--- src/rtl/touch_scan_scheduler.sv ---
// touch_scan_scheduler: paces X/Y(/Z1) conversions while the pen is down and averages valid pairs.
// Optional pressure channel enabled by defining TOUCH_SCAN_PRESSURE_EN.
module touch_scan_scheduler #(
  parameter int SAMPLE_INTERVAL = 50000,
  parameter int AVG_LOG2 = 2,
  parameter int ACK_TIMEOUT = 4096,
  parameter logic [7:0] CMD_X = 8'h92,
  parameter logic [7:0] CMD_Y = 8'hD2
`ifdef TOUCH_SCAN_PRESSURE_EN
  , parameter logic [7:0] CMD_Z1 = 8'hB2,
  parameter logic [11:0] Z1_MIN = 12'd64
`endif
) (
  input  logic        csi_clk,
  input  logic        csi_reset,
  input  logic        enable,
  input  logic        pen_irq_n,
  output logic        conv_req,
  output logic [7:0]  conv_cmd,
  input  logic        conv_ack,
  input  logic [11:0] conv_result,
  output logic [11:0] coord_x,
  output logic [11:0] coord_y,
`ifdef TOUCH_SCAN_PRESSURE_EN
  output logic [11:0] coord_z,
`endif
  output logic        coord_valid,
  output logic        pen_down,
  output logic        timeout_err
);
  localparam int ACC_W = 12 + AVG_LOG2;
  localparam int IW = $clog2(SAMPLE_INTERVAL);
  localparam int AW = $clog2(ACK_TIMEOUT + 1);
  localparam int CW = AVG_LOG2 + 1;
  typedef enum logic [3:0] {
    IDLE, REQ_X, WAIT_X, REQ_Y, WAIT_Y, ACCUM, INTERVAL
`ifdef TOUCH_SCAN_PRESSURE_EN
    , REQ_Z, WAIT_Z
`endif
  } state_t;
  state_t state_q, state_d;
  logic pen_s_q, pen_q;
  logic [IW-1:0] int_q, int_d;
  logic [AW-1:0] ack_q, ack_d;
  logic req_q, req_d, valid_q, valid_d, terr_q, terr_d;
  logic [7:0] cmd_q, cmd_d;
  logic [11:0] x_q, x_d, y_q, y_d, cx_q, cx_d, cy_q, cy_d;
  logic [ACC_W-1:0] accx_q, accx_d, accy_q, accy_d, sum_x, sum_y;
  logic [CW-1:0] cnt_q, cnt_d;
  logic go, tmo, waiting, ok_pair, full;
`ifdef TOUCH_SCAN_PRESSURE_EN
  logic [11:0] z_q, z_d, cz_q, cz_d;
  logic [ACC_W-1:0] accz_q, accz_d, sum_z;
  assign sum_z = accz_q + ACC_W'(z_q);
  assign ok_pair = |x_q && |y_q && (z_q >= Z1_MIN);
  assign waiting = state_q inside {WAIT_X, WAIT_Y, WAIT_Z};
  assign coord_z = cz_q;
`else
  assign ok_pair = |x_q && |y_q;
  assign waiting = state_q inside {WAIT_X, WAIT_Y};
`endif
  assign go = pen_q && enable;
  assign tmo = ack_q == AW'(ACK_TIMEOUT - 1);
  assign full = cnt_q == CW'((1 << AVG_LOG2) - 1);
  assign sum_x = accx_q + ACC_W'(x_q);
  assign sum_y = accy_q + ACC_W'(y_q);
  assign conv_req = req_q;
  assign conv_cmd = cmd_q;
  assign coord_x = cx_q;
  assign coord_y = cy_q;
  assign coord_valid = valid_q;
  assign pen_down = pen_q;
  assign timeout_err = terr_q;
  always_comb begin
    state_d = state_q;
    int_d = (int_q == IW'(SAMPLE_INTERVAL - 1)) ? int_q : int_q + IW'(1);
    ack_d = '0;
    req_d = req_q;
    cmd_d = cmd_q;
    valid_d = 1'b0;
    terr_d = enable ? terr_q : 1'b0;
    x_d = x_q;
    y_d = y_q;
    cx_d = cx_q;
    cy_d = cy_q;
    accx_d = accx_q;
    accy_d = accy_q;
    cnt_d = cnt_q;
`ifdef TOUCH_SCAN_PRESSURE_EN
    z_d = z_q;
    cz_d = cz_q;
    accz_d = accz_q;
`endif
    // an ack in the timeout cycle is still honoured; the case below picks the next state
    if (waiting) begin
      if (conv_ack) req_d = 1'b0;
      else if (tmo) begin
        req_d = 1'b0;
        terr_d = 1'b1;
        state_d = IDLE;
      end else ack_d = ack_q + AW'(1);
    end
    case (state_q)
      IDLE: begin
        accx_d = '0;
        accy_d = '0;
        cnt_d = '0;
`ifdef TOUCH_SCAN_PRESSURE_EN
        accz_d = '0;
`endif
        if (go) begin
          state_d = REQ_X;
          int_d = '0;
        end
      end
      REQ_X: begin
        req_d = 1'b1;
        cmd_d = CMD_X;
        state_d = WAIT_X;
      end
      WAIT_X: if (conv_ack) begin
        x_d = conv_result;
        state_d = go ? REQ_Y : IDLE;
      end
      REQ_Y: begin
        req_d = 1'b1;
        cmd_d = CMD_Y;
        state_d = WAIT_Y;
      end
`ifdef TOUCH_SCAN_PRESSURE_EN
      WAIT_Y: if (conv_ack) begin
        y_d = conv_result;
        state_d = go ? REQ_Z : IDLE;
      end
      REQ_Z: begin
        req_d = 1'b1;
        cmd_d = CMD_Z1;
        state_d = WAIT_Z;
      end
      WAIT_Z: if (conv_ack) begin
        z_d = conv_result;
        state_d = go ? ACCUM : IDLE;
      end
`else
      WAIT_Y: if (conv_ack) begin
        y_d = conv_result;
        state_d = go ? ACCUM : IDLE;
      end
`endif
      ACCUM: begin
        state_d = INTERVAL;
        if (ok_pair) begin
          accx_d = full ? '0 : sum_x;
          accy_d = full ? '0 : sum_y;
          cnt_d = full ? '0 : cnt_q + CW'(1);
          cx_d = full ? sum_x[ACC_W-1 -: 12] : cx_q;
          cy_d = full ? sum_y[ACC_W-1 -: 12] : cy_q;
          valid_d = full;
`ifdef TOUCH_SCAN_PRESSURE_EN
          accz_d = full ? '0 : sum_z;
          cz_d = full ? sum_z[ACC_W-1 -: 12] : cz_q;
`endif
        end
      end
      INTERVAL: if (int_q == IW'(SAMPLE_INTERVAL - 1)) begin
        state_d = go ? REQ_X : IDLE;
        int_d = go ? '0 : int_q;
      end
      default: state_d = IDLE;
    endcase
  end
  always_ff @(posedge csi_clk or posedge csi_reset) begin
    if (csi_reset) begin
      state_q <= IDLE;
      pen_s_q <= 1'b0;
      pen_q <= 1'b0;
      int_q <= '0;
      ack_q <= '0;
      req_q <= 1'b0;
      cmd_q <= CMD_X;
      valid_q <= 1'b0;
      terr_q <= 1'b0;
      x_q <= '0;
      y_q <= '0;
      cx_q <= '0;
      cy_q <= '0;
      accx_q <= '0;
      accy_q <= '0;
      cnt_q <= '0;
`ifdef TOUCH_SCAN_PRESSURE_EN
      z_q <= '0;
      cz_q <= '0;
      accz_q <= '0;
`endif
    end else begin
      state_q <= state_d;
      pen_s_q <= ~pen_irq_n;
      pen_q <= pen_s_q;
      int_q <= int_d;
      ack_q <= ack_d;
      req_q <= req_d;
      cmd_q <= cmd_d;
      valid_q <= valid_d;
      terr_q <= terr_d;
      x_q <= x_d;
      y_q <= y_d;
      cx_q <= cx_d;
      cy_q <= cy_d;
      accx_q <= accx_d;
      accy_q <= accy_d;
      cnt_q <= cnt_d;
`ifdef TOUCH_SCAN_PRESSURE_EN
      z_q <= z_d;
      cz_q <= cz_d;
      accz_q <= accz_d;
`endif
    end
  end
endmodule

--- config.mk ---
export PLATFORM = ihp-sg13g2
export DESIGN_NAME = touch_scan_scheduler
export DESIGN_NICKNAME = d
export VERILOG_FILES = /design/src/rtl/touch_scan_scheduler.sv
export SDC_FILE = /design/constraint.sdc
export NUM_CORES = 1
export LEC_CHECK = 0
export BUFFER_PORTS_ARGS = -buffer_cell sg13g2_buf_4
export CORE_MARGIN = 25
export CORE_UTILIZATION = 60
export CTS_CLUSTER_SIZE = 5
export DETAILED_ROUTE_END_ITERATION = 16
export HOLD_SLACK_MARGIN = 0.02
export MAX_ROUTING_LAYER = Metal4
export PLACE_DENSITY_LB_ADDON = 0.1
export SLEW_MARGIN = 20
export SYNTH_ARGS = -nofsm -noshare
export SYNTH_HDL_FRONTEND = slang
export SYNTH_SLANG_ARGS = --single-unit
--- constraint.sdc ---
create_clock -name csi_clk -period 2.9 [get_ports csi_clk]
set_input_delay 0.145 -clock csi_clk [delete_from_list [all_inputs] [get_ports csi_clk]]
set_output_delay 0.145 -clock csi_clk [all_outputs]
set_load 0.05 [all_outputs]
==> results of run 1 <==
## stage by stage
| step | utilization, % | setup WS (ps) | power, mW | area [µm²] | hold WS [ps] |
|---|---|---|---|---|---|
| floorplan | - | 542 | 3.54 | 11700 | 184 |
| global placement | 63.8 | 934 | 3.67 | 12000 | 190 |
| detailed placement | 63.8 | 891 | 3.71 | 12000 | 188 |
| CTS | 73.4 | 865 | 6.03 | 13900 | 84.4 |
| global route | 73.4 | 649 | 6.26 | 13900 | 100 |
| finish | 73.4 | 873 | 6.01 | 13900 | 102 |
## worst paths after layout
path / start / to / slack [ps]
max in group asynchronous: csi_reset / ack_q[7]$_DFF_PP0_ / 2020
min: csi_reset / accy_q[3]$_DFFE_PP0P_ / 100
min in group csi_clk: pen_s_q$_DFF_PP0_ / pen_down$_DFF_PP0_ / 190
max: accy_q[2]$_DFFE_PP0P_ / accy_q[12]$_DFFE_PP0P_ / 870
min reg2reg: pen_s_q$_DFF_PP0_ / pen_down$_DFF_PP0_ / 190
max reg2reg: accy_q[2]$_DFFE_PP0P_ / accy_q[12]$_DFFE_PP0P_ / 870
## power by group through the flow
stage	combinational (mW)	clock, mW	sequential, mW
finish	0.960	2.29	2.77
global route	1.06	2.40	2.80
floorplan	0.872	0	2.67
CTS	0.953	2.31	2.76
global placement	0.908	0	2.77
detailed placement	0.935	0	2.78
## registers in the layout, summed over array words and instances (netlist names), 3 cells and up
| signal | cells |
|---|---|
| ack_q | 13 |
| coord_y | 12 |
| accy_q | 14 |
| int_q | 16 |
| coord_x | 12 |
| state_q | 3 |
| accx_q | 14 |
| cnt_q | 3 |
| y_q | 12 |
| x_q | 12 |
## worst max-delay path: cells and delay by family (launching register included)
family,cells,cell delay [ps]
AO/OA/AOI/OAI,6,1040
AND/OR/NAND/NOR,5,650
flip-flops,1,230
## kinds of logic (layout without fill, tap and decap cells)
family                    count (synthesis)  after routing  synth area share, %
and+or+nand+nor                         244            244                 18.4
muxes                                    24             24                 3.75
DFF                                     117            117                 49.3
other                                     2              7                0.125
xor gates and xnor gates                 68             68                 8.49
buffers and inverters                    91            194                 6.45
AOI/OAI and AO/OA                       157            157                 13.5
## repair_timing
| action | CTS | global route |
|---|---|---|
| setup buffers | 0 | 0 |
| endpoints found under the hold margin | 27 | 0 |
| hold buffers | 15 | 0 |
## cells in the mapped netlist
library cell,count
tiehi,1
a21o_1,20
inv_2,1
a22oi_1,15
and2_1,14
or3_1,9
buf_8,5
o21ai_1,82
nor3_2,2
or2_1,12
inv_1,30
and3_1,4
or2_2,1
nor4_2,2
dfrbpq_1,117
nand3_1,14
nor4_1,10
nor2_1,62
or4_1,2
a21oi_1,32
xor2_1,26
nand2_1,68
and4_1,2
xnor2_1,42
nand3b_1,4
buf_1,45
and2_2,1
nor3_1,18
mux2_1,24
nand4_1,3
nand2b_1,9
and4_2,1
a221oi_1,7
nor2b_1,6
tielo,1
buf_2,2
buf_4,8
a21oi_2,1
## per-layer routing
| metal | vias to the layer above | GRT usage [%] | wire, µm |
|---|---|---|---|
| Metal5 | - | - | 0 |
| Metal4 | 0 | 0.0990 | 797 |
| Metal3 | 145 | 11.7 | 8670 |
| Metal2 | 2376 | 21.8 | 11700 |
| Metal1 | 2661 | - | - |
## cell type report
type | count | share of cell area [%]
Inverter | 31 | 1.23
Tie cell | 7 | 0.367
Multi-Input combinational cell | 493 | 37.0
Sequential cell | 117 | 41.4
Clock buffer | 49 | 10.9
Timing Repair Buffer | 103 | 8.74
Clock inverter | 11 | 0.432
==> impl_results.md, run 1 <==
- Min-delay worst type: in2async
- First-pass GRT wire length: 33700 µm
- Post-cts gate resize count: 0
- CP max-delay cell: a221oi_1
- Most frequent cells in the layout: dfrbpq_1, o21ai_1, nand2_1
- Fin. Hold Viols: 0
- # port buffers: 45
- Io pins: 53
- Synthesized area: 11600 µm²
- Final GP Congestion: 0.616
- Via Count: 5182
- TAP cells: 0
- Area leader, netlist: dfrbpq_1
- Crit path largest cell delay: 260 ps
- WL/cell: 26.1 µm
- Slew headroom: 72.4%
- Register Area: 5730 µm²
- Final Skew: 7.73 ps
- Worst slew pin tran: 693 ps
- Initial DRC Count: 473
- Total net switching power: 1.40 mW
- Antenna-violating nets left: 0
- Fin crit share: 69.9%
- Int Pwr: 4.61 mW
- Pwr Density: 434 nW/µm²
- CP Capture Type: flop
- Comb pwr share: 16.0%
- WL final: 21100 µm
- P&R area growth vs syn: 19.2%
- Mapped Cells: 703
- Sw Share: 23.3%
- Max-fanout violation count: 1
- Critical Path Start Type: flop
- Largest net degree at the start of global routing: 17
- Synth unique cells: 38
- Vias per cell: 6.39
- CTS buffer count: 49
- # setup viols final: 0
- FILL cells: 824
- Worst-skew pair later-pin latency: 370 ps
- TritonRoute pass-1 iters: 5
- Average size of a mapped cell: 16.5 µm²
- Top cells by area, synth: dfrbpq_1, o21ai_1, xnor2_1, nand2_1, nor2_1
- CTS tree: done
- GR Overflow Total: 0
- Commonest non-fill, non-tap cell in the layout: dfrbpq_1
- Slew Limit Fails: 0
- Worst VDD drop: 9450 µV
- Sequential area share after synthesis: 49.3%
- Worst r2r path cells: 11
- Die W: 189 µm
- Reg power frac: 46.0%
- Post-synth top area share: 49.3%
- Cell Chain, Critical Path: or2_1 -> and2_2 -> a21o_1 -> a221oi_1 -> nor4_2 -> nor4_2 -> nor3_2 -> a221oi_1 -> a21oi_2 -> o21ai_1 -> a21o_1
- Area of the multi-input gates: 5130 µm²
- CTS max path bufs: 3
- Crit-path max FO: 7
- Core region area: 18900 µm²
- ANT cells: 0
- Min Tclk post-route: 2030 ps
- HPWL Detailed: 15400 µm
- Non-Filler Instances: 811
- Failing checks: fanout limit
- Clock share of power: 38.1%
- GRT Total Usage: 11.2%
- Nets: 819
- DIE AREA: 35800 µm²
- #FFs+latches synth: 117
- Status: finished, violations left
- Row Count: 36
- Placed insts: 736
- Initial Util: 61.6%
- Clock slew at reported path FFs: 20 ps
- Max-Cap Viols: 0
- Synth warn: 1
- Critical path class: reg2reg
- Die Y: 189 µm
- Worst endpoint required time: 3150 ps
- Setup_tns: 0 ps
- Number of remaining DRC errors: 0
- Share of cells above drive strength 1: 12.7%
- Root Driver: buf_8
- Highest Clock Rate: 493 MHz
- Antenna violations before repair: 0
- Leak: 420 nW
- RSZ-0062 raised after global routing: no
- Clock sink count: 117
- Htree depth: 5
- Worst Path Arrival: 2280 ps
- Number of global-route vias before repair: 5205
Power figures use the tool's default switching activity.
==> run 2: changes to the inputs <==
CORE_UTILIZATION = 54   (was 60)
clock period = 1.6 ns   (was 2.9 ns; I/O delays follow)
==> impl_results.md, run 2 (same netlist as run 1, synthesis figures left out) <==
- Status: finished, violations left
- Failing checks: fanout limit, setup timing
- Slew Limit Fails: 0 (unchanged)
- Commonest non-fill, non-tap cell in the layout: buf_1
- Placed insts: 839 (+14%)
- Non-Filler Instances: 944 (+16%)
- Antenna-violating nets left: 0 (unchanged)
- Fin crit share: 114% (+44 points)
- RSZ-0062 raised after global routing: yes
- P&R area growth vs syn: 29.5%
- Pre-CTS setup slack: -200 ps (-1090 ps)
- Worst-skew pair later-pin latency: 360 ps (about the same)
- CTS max path bufs: 3 (unchanged)
- HPWL Detailed: 16300 µm (+6.0%)
- CP Capture Type: flop
- Number of global-route vias before repair: 5639 (+8.3%)
- WL/cell: 23.5 µm (-9.9%)
- Vias per cell: 5.85 (-8.4%)
- GRT Total Usage: 10.8% (-0.45 points)
- Number of remaining DRC errors: 0 (unchanged)
- First-pass GRT wire length: 35500 µm (+5.4%)
- Total net switching power: 2.63 mW (+87%)
- Worst endpoint required time: 1850 ps (-1300 ps)
- Crit path to: accy_q[12]$_DFFE_PP0P_
- Critical Path Start Type: flop
- Die W: 197 µm (+4.0%)
- Util after Layout: 71.8% (-1.6 points)
- TAP cells: 0 (unchanged)
- Largest register by flop count: int_q
- Max-fanout violation count: 1 (unchanged)
- Crit path largest cell delay: 190 ps (-70 ps)
- Sw Share: 23.4% (+0.084 points)
- TritonRoute pass-1 iters: 4 (-1)
- Worst VDD drop: 11600 µV (+22%)
- Crit-path max FO: 7 (unchanged)
- Core region area: 21000 µm² (+11%)
- Highest Clock Rate: 548 MHz (+11%)
- Nets: 952 (+16%)
- Htree depth: 5 (unchanged)
- Crit Reg-Reg Startpoint: y_q[2]$_DFFE_PP0P_
- Most frequent cells in the layout: buf_1, dfrbpq_1, o21ai_1
- Critical path class: reg2reg
- Clock share of power: 36.8% (-1.3 points)
- Largest register FFs: 16 (unchanged)
- CP max-delay cell: dfrbpq_2
- Share of cells above drive strength 1: 16.9% (+4.2 points)
- Io pins: 53 (unchanged)
- Setup ws final: -224 ps (-1100 ps)
- Worst r2r path cells: 13 (+2)
- Setup slack, reg-to-reg: -220 ps (-1100 ps)
- Reg power frac: 43.6% (-2.4 points)
- Setup_tns: -3270 ps (-3270 ps)
- Comb pwr share: 19.6% (+3.6 points)
- CTS tree: done
- Int Pwr: 8.60 mW (+87%)
- Crit. Startpoint: y_q[2]$_DFFE_PP0P_
- DIE AREA: 38700 µm² (+8.1%)
- Final GP Congestion: 0.625 (+1.5%)
- Leak: 486 nW (+16%)
- Largest net degree at the start of global routing: 17 (unchanged)
- Antenna violations before repair: 0 (unchanged)
- Max-Cap Viols: 0 (unchanged)
- Root Driver: buf_8
- Min-delay worst type: reg2reg
- CTS buffer count: 49 (unchanged)
- # port buffers: 45 (unchanged)
- Final Skew: 6.41 ps (-1.31 ps)
- Fin. Hold Viols: 0 (unchanged)
- Slew headroom: 88.1% (+16 points)
- Initial Util: 55.4% (-6.1 points)
- Cell Chain, Critical Path: a22oi_1 -> o21ai_1 -> a21o_1 -> a221oi_1 -> buf_2 -> nor4_2 -> nor4_2 -> nor2_1 -> a221oi_1 -> buf_2 -> a21oi_2 -> o21ai_1 -> a21o_1
- WL final: 22200 µm (+4.9%)
- Clock sink count: 117 (unchanged)
- Min Tclk post-route: 1820 ps (-203 ps)
- Worst Path Arrival: 2070 ps (-210 ps)
- Design Power: 11.2 mW (+87%)
- # setup viols final: 22 (+22)
- Pwr Density: 746 nW/µm² (+72%)
- Via Count: 5523 (+6.6%)
- Clock slew at reported path FFs: 20 ps (about the same)
- Row Count: 38 (+5.6%)
- Die Y: 197 µm (+4.0%)
- GR Overflow Total: 0 (unchanged)
- Biggest regs: int_q (16), accx_q (14), accy_q (14)
- ANT cells: 0 (unchanged)
- Reg2reg end: accy_q[12]$_DFFE_PP0P_
- Initial DRC Count: 326 (-31%)
- Worst slew pin tran: 298 ps (-395 ps)
## run 2: cell types whose count changed in the layout (fill, tap and decap cells not counted), sizes merged
cell,before,now
dlygate4sd3,15,16
buf,137,269
## run 2: layer usage
layer   GRT usage, %  routed length (µm)
Metal2          20.0               11800
Metal3          12.0                9590
Metal4             0                 770
Metal5             -                   0
## run 2: what timing repair did
item                                    CTS  global route
cloned                                    0             0
setup buffers                            20            19
pin swaps                                27            40
hold buffers                             16             0
gates resized for setup                  10            26
endpoints found under the hold margin    29             0
endpoints found under the setup margin   23            45
## run 2: area by class of cell
cell class / count / area (µm²)
clock buffer: 49 / 1500
clock inverter: 11 / 59.9
fill: 940 / 5910
inverter: 31 / 172
multi-input combinational: 493 / 5210
sequential: 117 / 5750
tie: 7 / 50.8
timing repair buffer: 236 / 2300
## run 2: worst min-delay path by stage
stage,endpoint,cells after the start,slack (ps),from
2_1_floorplan,pen_s_q$_DFF_PP0_,1,130,pen_irq_n
3_3_place_gp,pen_down$_DFF_PP0_,0,190,pen_s_q$_DFF_PP0_
3_5_place_dp,pen_down$_DFF_PP0_,0,190,pen_s_q$_DFF_PP0_
4_1_cts,pen_down$_DFF_PP0_,0,190,pen_s_q$_DFF_PP0_
5_1_grt,pen_s_q$_DFF_PP0_,3,200,pen_irq_n
6_report,pen_down$_DFF_PP0_,0,190,pen_s_q$_DFF_PP0_
## run 2: worst max-delay path: cells and delay by family (launching register included)
| family | cells | cell delay (ps) |
|---|---|---|
| AND/OR/NAND/NOR | 3 | 290 |
| buffers and inverters | 2 | 260 |
| AO/OA/AOI/OAI | 8 | 990 |
| flip-flops | 1 | 190 |
## run 2: power groups by stage
stage	Sequential, mW	Clock (mW)	Combinational (mW)
after global routing	4.94	4.34	2.44
final	4.90	4.14	2.20
after CTS	4.88	4.19	2.15
after detailed placement	4.90	0	2.08
after global placement	4.89	0	2.03
after floorplan	4.83	0	1.59
## run 2: metrics by stage
| step | hold WS (ps) | cell area, µm² |
|---|---|---|
| final | 194 | 15100 |
| after global routing | 199 | 15100 |
| after CTS | 194 | 14900 |
| after detailed placement | 188 | 12900 |
| after global placement | 187 | 12900 |
| after floorplan | 131 | 11700 |
==> run 3: changes to the inputs <==
CORE_ASPECT_RATIO = 1.75   (was default)
CORE_UTILIZATION = 45   (was 54)
PLACE_DENSITY_LB_ADDON = 0.12   (was 0.1)
==> impl_results.md, run 3 (same netlist as run 1, synthesis figures left out) <==
- Status: finished, violations left
- Failing checks: fanout limit, setup timing
- P&R area growth vs syn: 31.0%
- Crit Reg-Reg Startpoint: accx_q[1]$_DFFE_PP0P_
- WHS: 196 ps (+1.90 ps)
- Clock share of power: 36.6% (-0.2 points)
- Worst Path Buf+Inv: 2 (unchanged)
- DIE AREA: 45000 µm² (+16%)
- Placed Area: 12900 µm² (+0.25%)
- CTS tree: done
- Comb pwr share: 20.1% (+0.5 points)
- Worst slew pin tran: 339 ps (+41.1 ps)
- GR Overflow Total: 0 (unchanged)
- Most frequent cells in the layout: buf_1, dfrbpq_1, o21ai_1
- Crit. Startpoint: accx_q[1]$_DFFE_PP0P_
- HPWL Detailed: 17200 µm (+5.7%)
- Setup ws final: -232 ps (-7.66 ps)
- Antenna violations before repair: 0 (unchanged)
- TritonRoute pass-1 iters: 5 (+1)
- # port buffers: 45 (unchanged)
- Leak: 726 nW (+49%)
- WL/cell: 24.3 µm (+3.5%)
- Slew headroom: 86.5% (-1.6 points)
- CTS buffer count: 49 (unchanged)
- FILL cells: 1338 (+42%)
- Cell Chain, Critical Path: a22oi_1 -> or3_1 -> o21ai_1 -> a21oi_1 -> a221oi_1 -> buf_1 -> or4_1 -> nand4_1 -> nand3_1 -> buf_1 -> nand2_2 -> a21o_1 -> a21o_1
- Design Power: 11.3 mW (+0.74%)
- Int Pwr: 8.63 mW (+0.30%)
- Fin. Hold Viols: 0 (unchanged)
- RSZ-0062 raised after global routing: yes
- Worst Hold Depth: 0 (unchanged)
- Core region area: 25100 µm² (+20%)
- Largest delay contributor family on the critical path: compound AO/OA/AOI/OAI gates
- Via Count: 5696 (+3.1%)
- Max-Cap Viols: 0 (unchanged)
- DR WL Metal3: 8880 µm (-7.4%)
- Reg power frac: 43.3% (-0.3 points)
- Worst VDD drop: 14000 µV (+21%)
- Metal2 WL: 13400 µm (+14%)
- Worst Path Arrival: 2080 ps (about the same)
- First-pass GRT wire length: 37100 µm (+4.3%)
- Sw Share: 23.7% (+0.33 points)
- Slew Limit Fails: 0 (unchanged)
- Crit path largest cell delay: 230 ps (+40 ps)
- Largest register by flop count: int_q
- Antenna-violating nets left: 0 (unchanged)
- Final Skew: 6.78 ps (+0.371 ps)
- Share of cells above drive strength 1: 17.2% (+0.25 points)
- Worst-skew pair later-pin latency: 370 ps (about the same)
- Initial Util: 46.2% (-9.2 points)
- GRT Total Usage: 9.91% (-0.87 points)
- Number of global-route vias before repair: 5675 (+0.64%)
- WL final: 23400 µm (+5.8%)
- CP Capture Type: flop
- Non-Filler Instances: 965 (+2.2%)
- Critical path class: reg2reg
- Total net switching power: 2.69 mW (+2.2%)
- TAP cells: 0 (unchanged)
- ANT cells: 0 (unchanged)
- Highest Clock Rate: 546 MHz (-0.42%)
- CTS max path bufs: 3 (unchanged)
- Pwr Density: 743 nW/µm² (-0.41%)
- Initial DRC Count: 302 (-7.4%)
- Fin crit share: 114% (+0.48 points)
- Worst r2r path cells: 13 (unchanged)
- Clock sink count: 117 (unchanged)
- Min Tclk post-route: 1830 ps (+7.66 ps)
- Final GP Congestion: 0.610 (-2.4%)
- Worst Hold Launch: pen_s_q$_DFF_PP0_
- Design area: 15200 µm² (+1.2%)
- Worst endpoint required time: 1850 ps (about the same)
- Min-delay worst type: reg2reg
- Vias per cell: 5.90 (+0.89%)
- Io pins: 53 (unchanged)
- Crit. path cell count: 13 (unchanged)
- Htree depth: 5 (unchanged)
- Row Count: 55 (+45%)
- Largest register FFs: 16 (unchanged)
- Clock slew at reported path FFs: 20 ps (about the same)
- Die W: 171 µm (-13%)
- Root Driver: buf_8
- Biggest regs: int_q (16), accx_q (14), accy_q (14)
- Max-fanout violation count: 1 (unchanged)
- Metal4 Routed Length: 1150 µm (+49%)
- Commonest non-fill, non-tap cell in the layout: buf_1
- Critical Path Start Type: flop
- Number of remaining DRC errors: 0 (unchanged)
- Placed insts: 837 (-0.24%)
- CP max-delay cell: or3_1
- Die Y: 263 µm (+33%)
- Largest net degree at the start of global routing: 17 (unchanged)
- Crit-path max FO: 4 (-3)
- Nets: 973 (+2.2%)
- # setup viols final: 24 (+9.1%)
run 3: stage by stage:
step	utilization, %	TNS (ps)	setup WS (ps)
after floorplan	-	-1250	-144
after global placement	51.4	-2160	-160
after detailed placement	51.4	-3280	-214
after CTS	59.8	-4050	-229
after global routing	60.5	-6600	-324
final	60.5	-3280	-232
run 3: timing repair:
action	4_1_cts	5_1_grt
setup endpoints to repair	23	55
hold endpoints to repair	30	0
setup buffers	37	34
resized for setup	9	22
pin swaps	26	42
hold buffers	16	0
run 3: power by group through the flow:
stage	clock (mW)	sequential, mW	combinational, mW
final	4.14	4.90	2.27
after global routing	4.34	4.95	2.50
after global placement	0	4.90	2.07
after CTS	4.18	4.90	2.19
after detailed placement	0	4.93	2.11
after floorplan	0	4.83	1.59
run 3: worst paths after layout:
path	to	slack (ps)
worst min-delay path	pen_down$_DFF_PP0_	200
min in group asynchronous	x_q[0]$_DFFE_PP0P_	380
worst max register to register	accx_q[13]$_DFFE_PP0P_	-230
worst max-delay path	accx_q[13]$_DFFE_PP0P_	-230
max in group asynchronous	coord_x[2]$_DFFE_PP0P_	730
worst min register to register	pen_down$_DFF_PP0_	200
run 3: worst register-to-register path, stage by stage (launching register included):
cell	delay [ps]
dfrbpq_2	190
a22oi_1	90
or3_1	230
o21ai_1	80
a21oi_1	130
a221oi_1	210
buf_1	120
or4_1	90
nand4_1	130
nand3_1	80
buf_1	90
nand2_2	70
a21o_1	120
a21o_1	100
run 3: final cells by class:
cell class	instances	area, µm²	share of cell area [%]
clock inverters	11	59.9	0.393
flip-flops and latches	117	5750	37.8
clock buffers	49	1500	9.88
multi-input cells	493	5220	34.3
tie cells	7	50.8	0.334
repair buffers	257	2460	16.2
inverters	31	172	1.13
run 3: layer usage:
layer / part of all wire, % / vias up / track usage, %
Metal5: 0 / - / -
Metal4: 4.9 / 0 / 0.463
Metal3: 38 / 140 / 9.60
Metal2: 57 / 2580 / 19.7
Metal1: - / 2976 / -
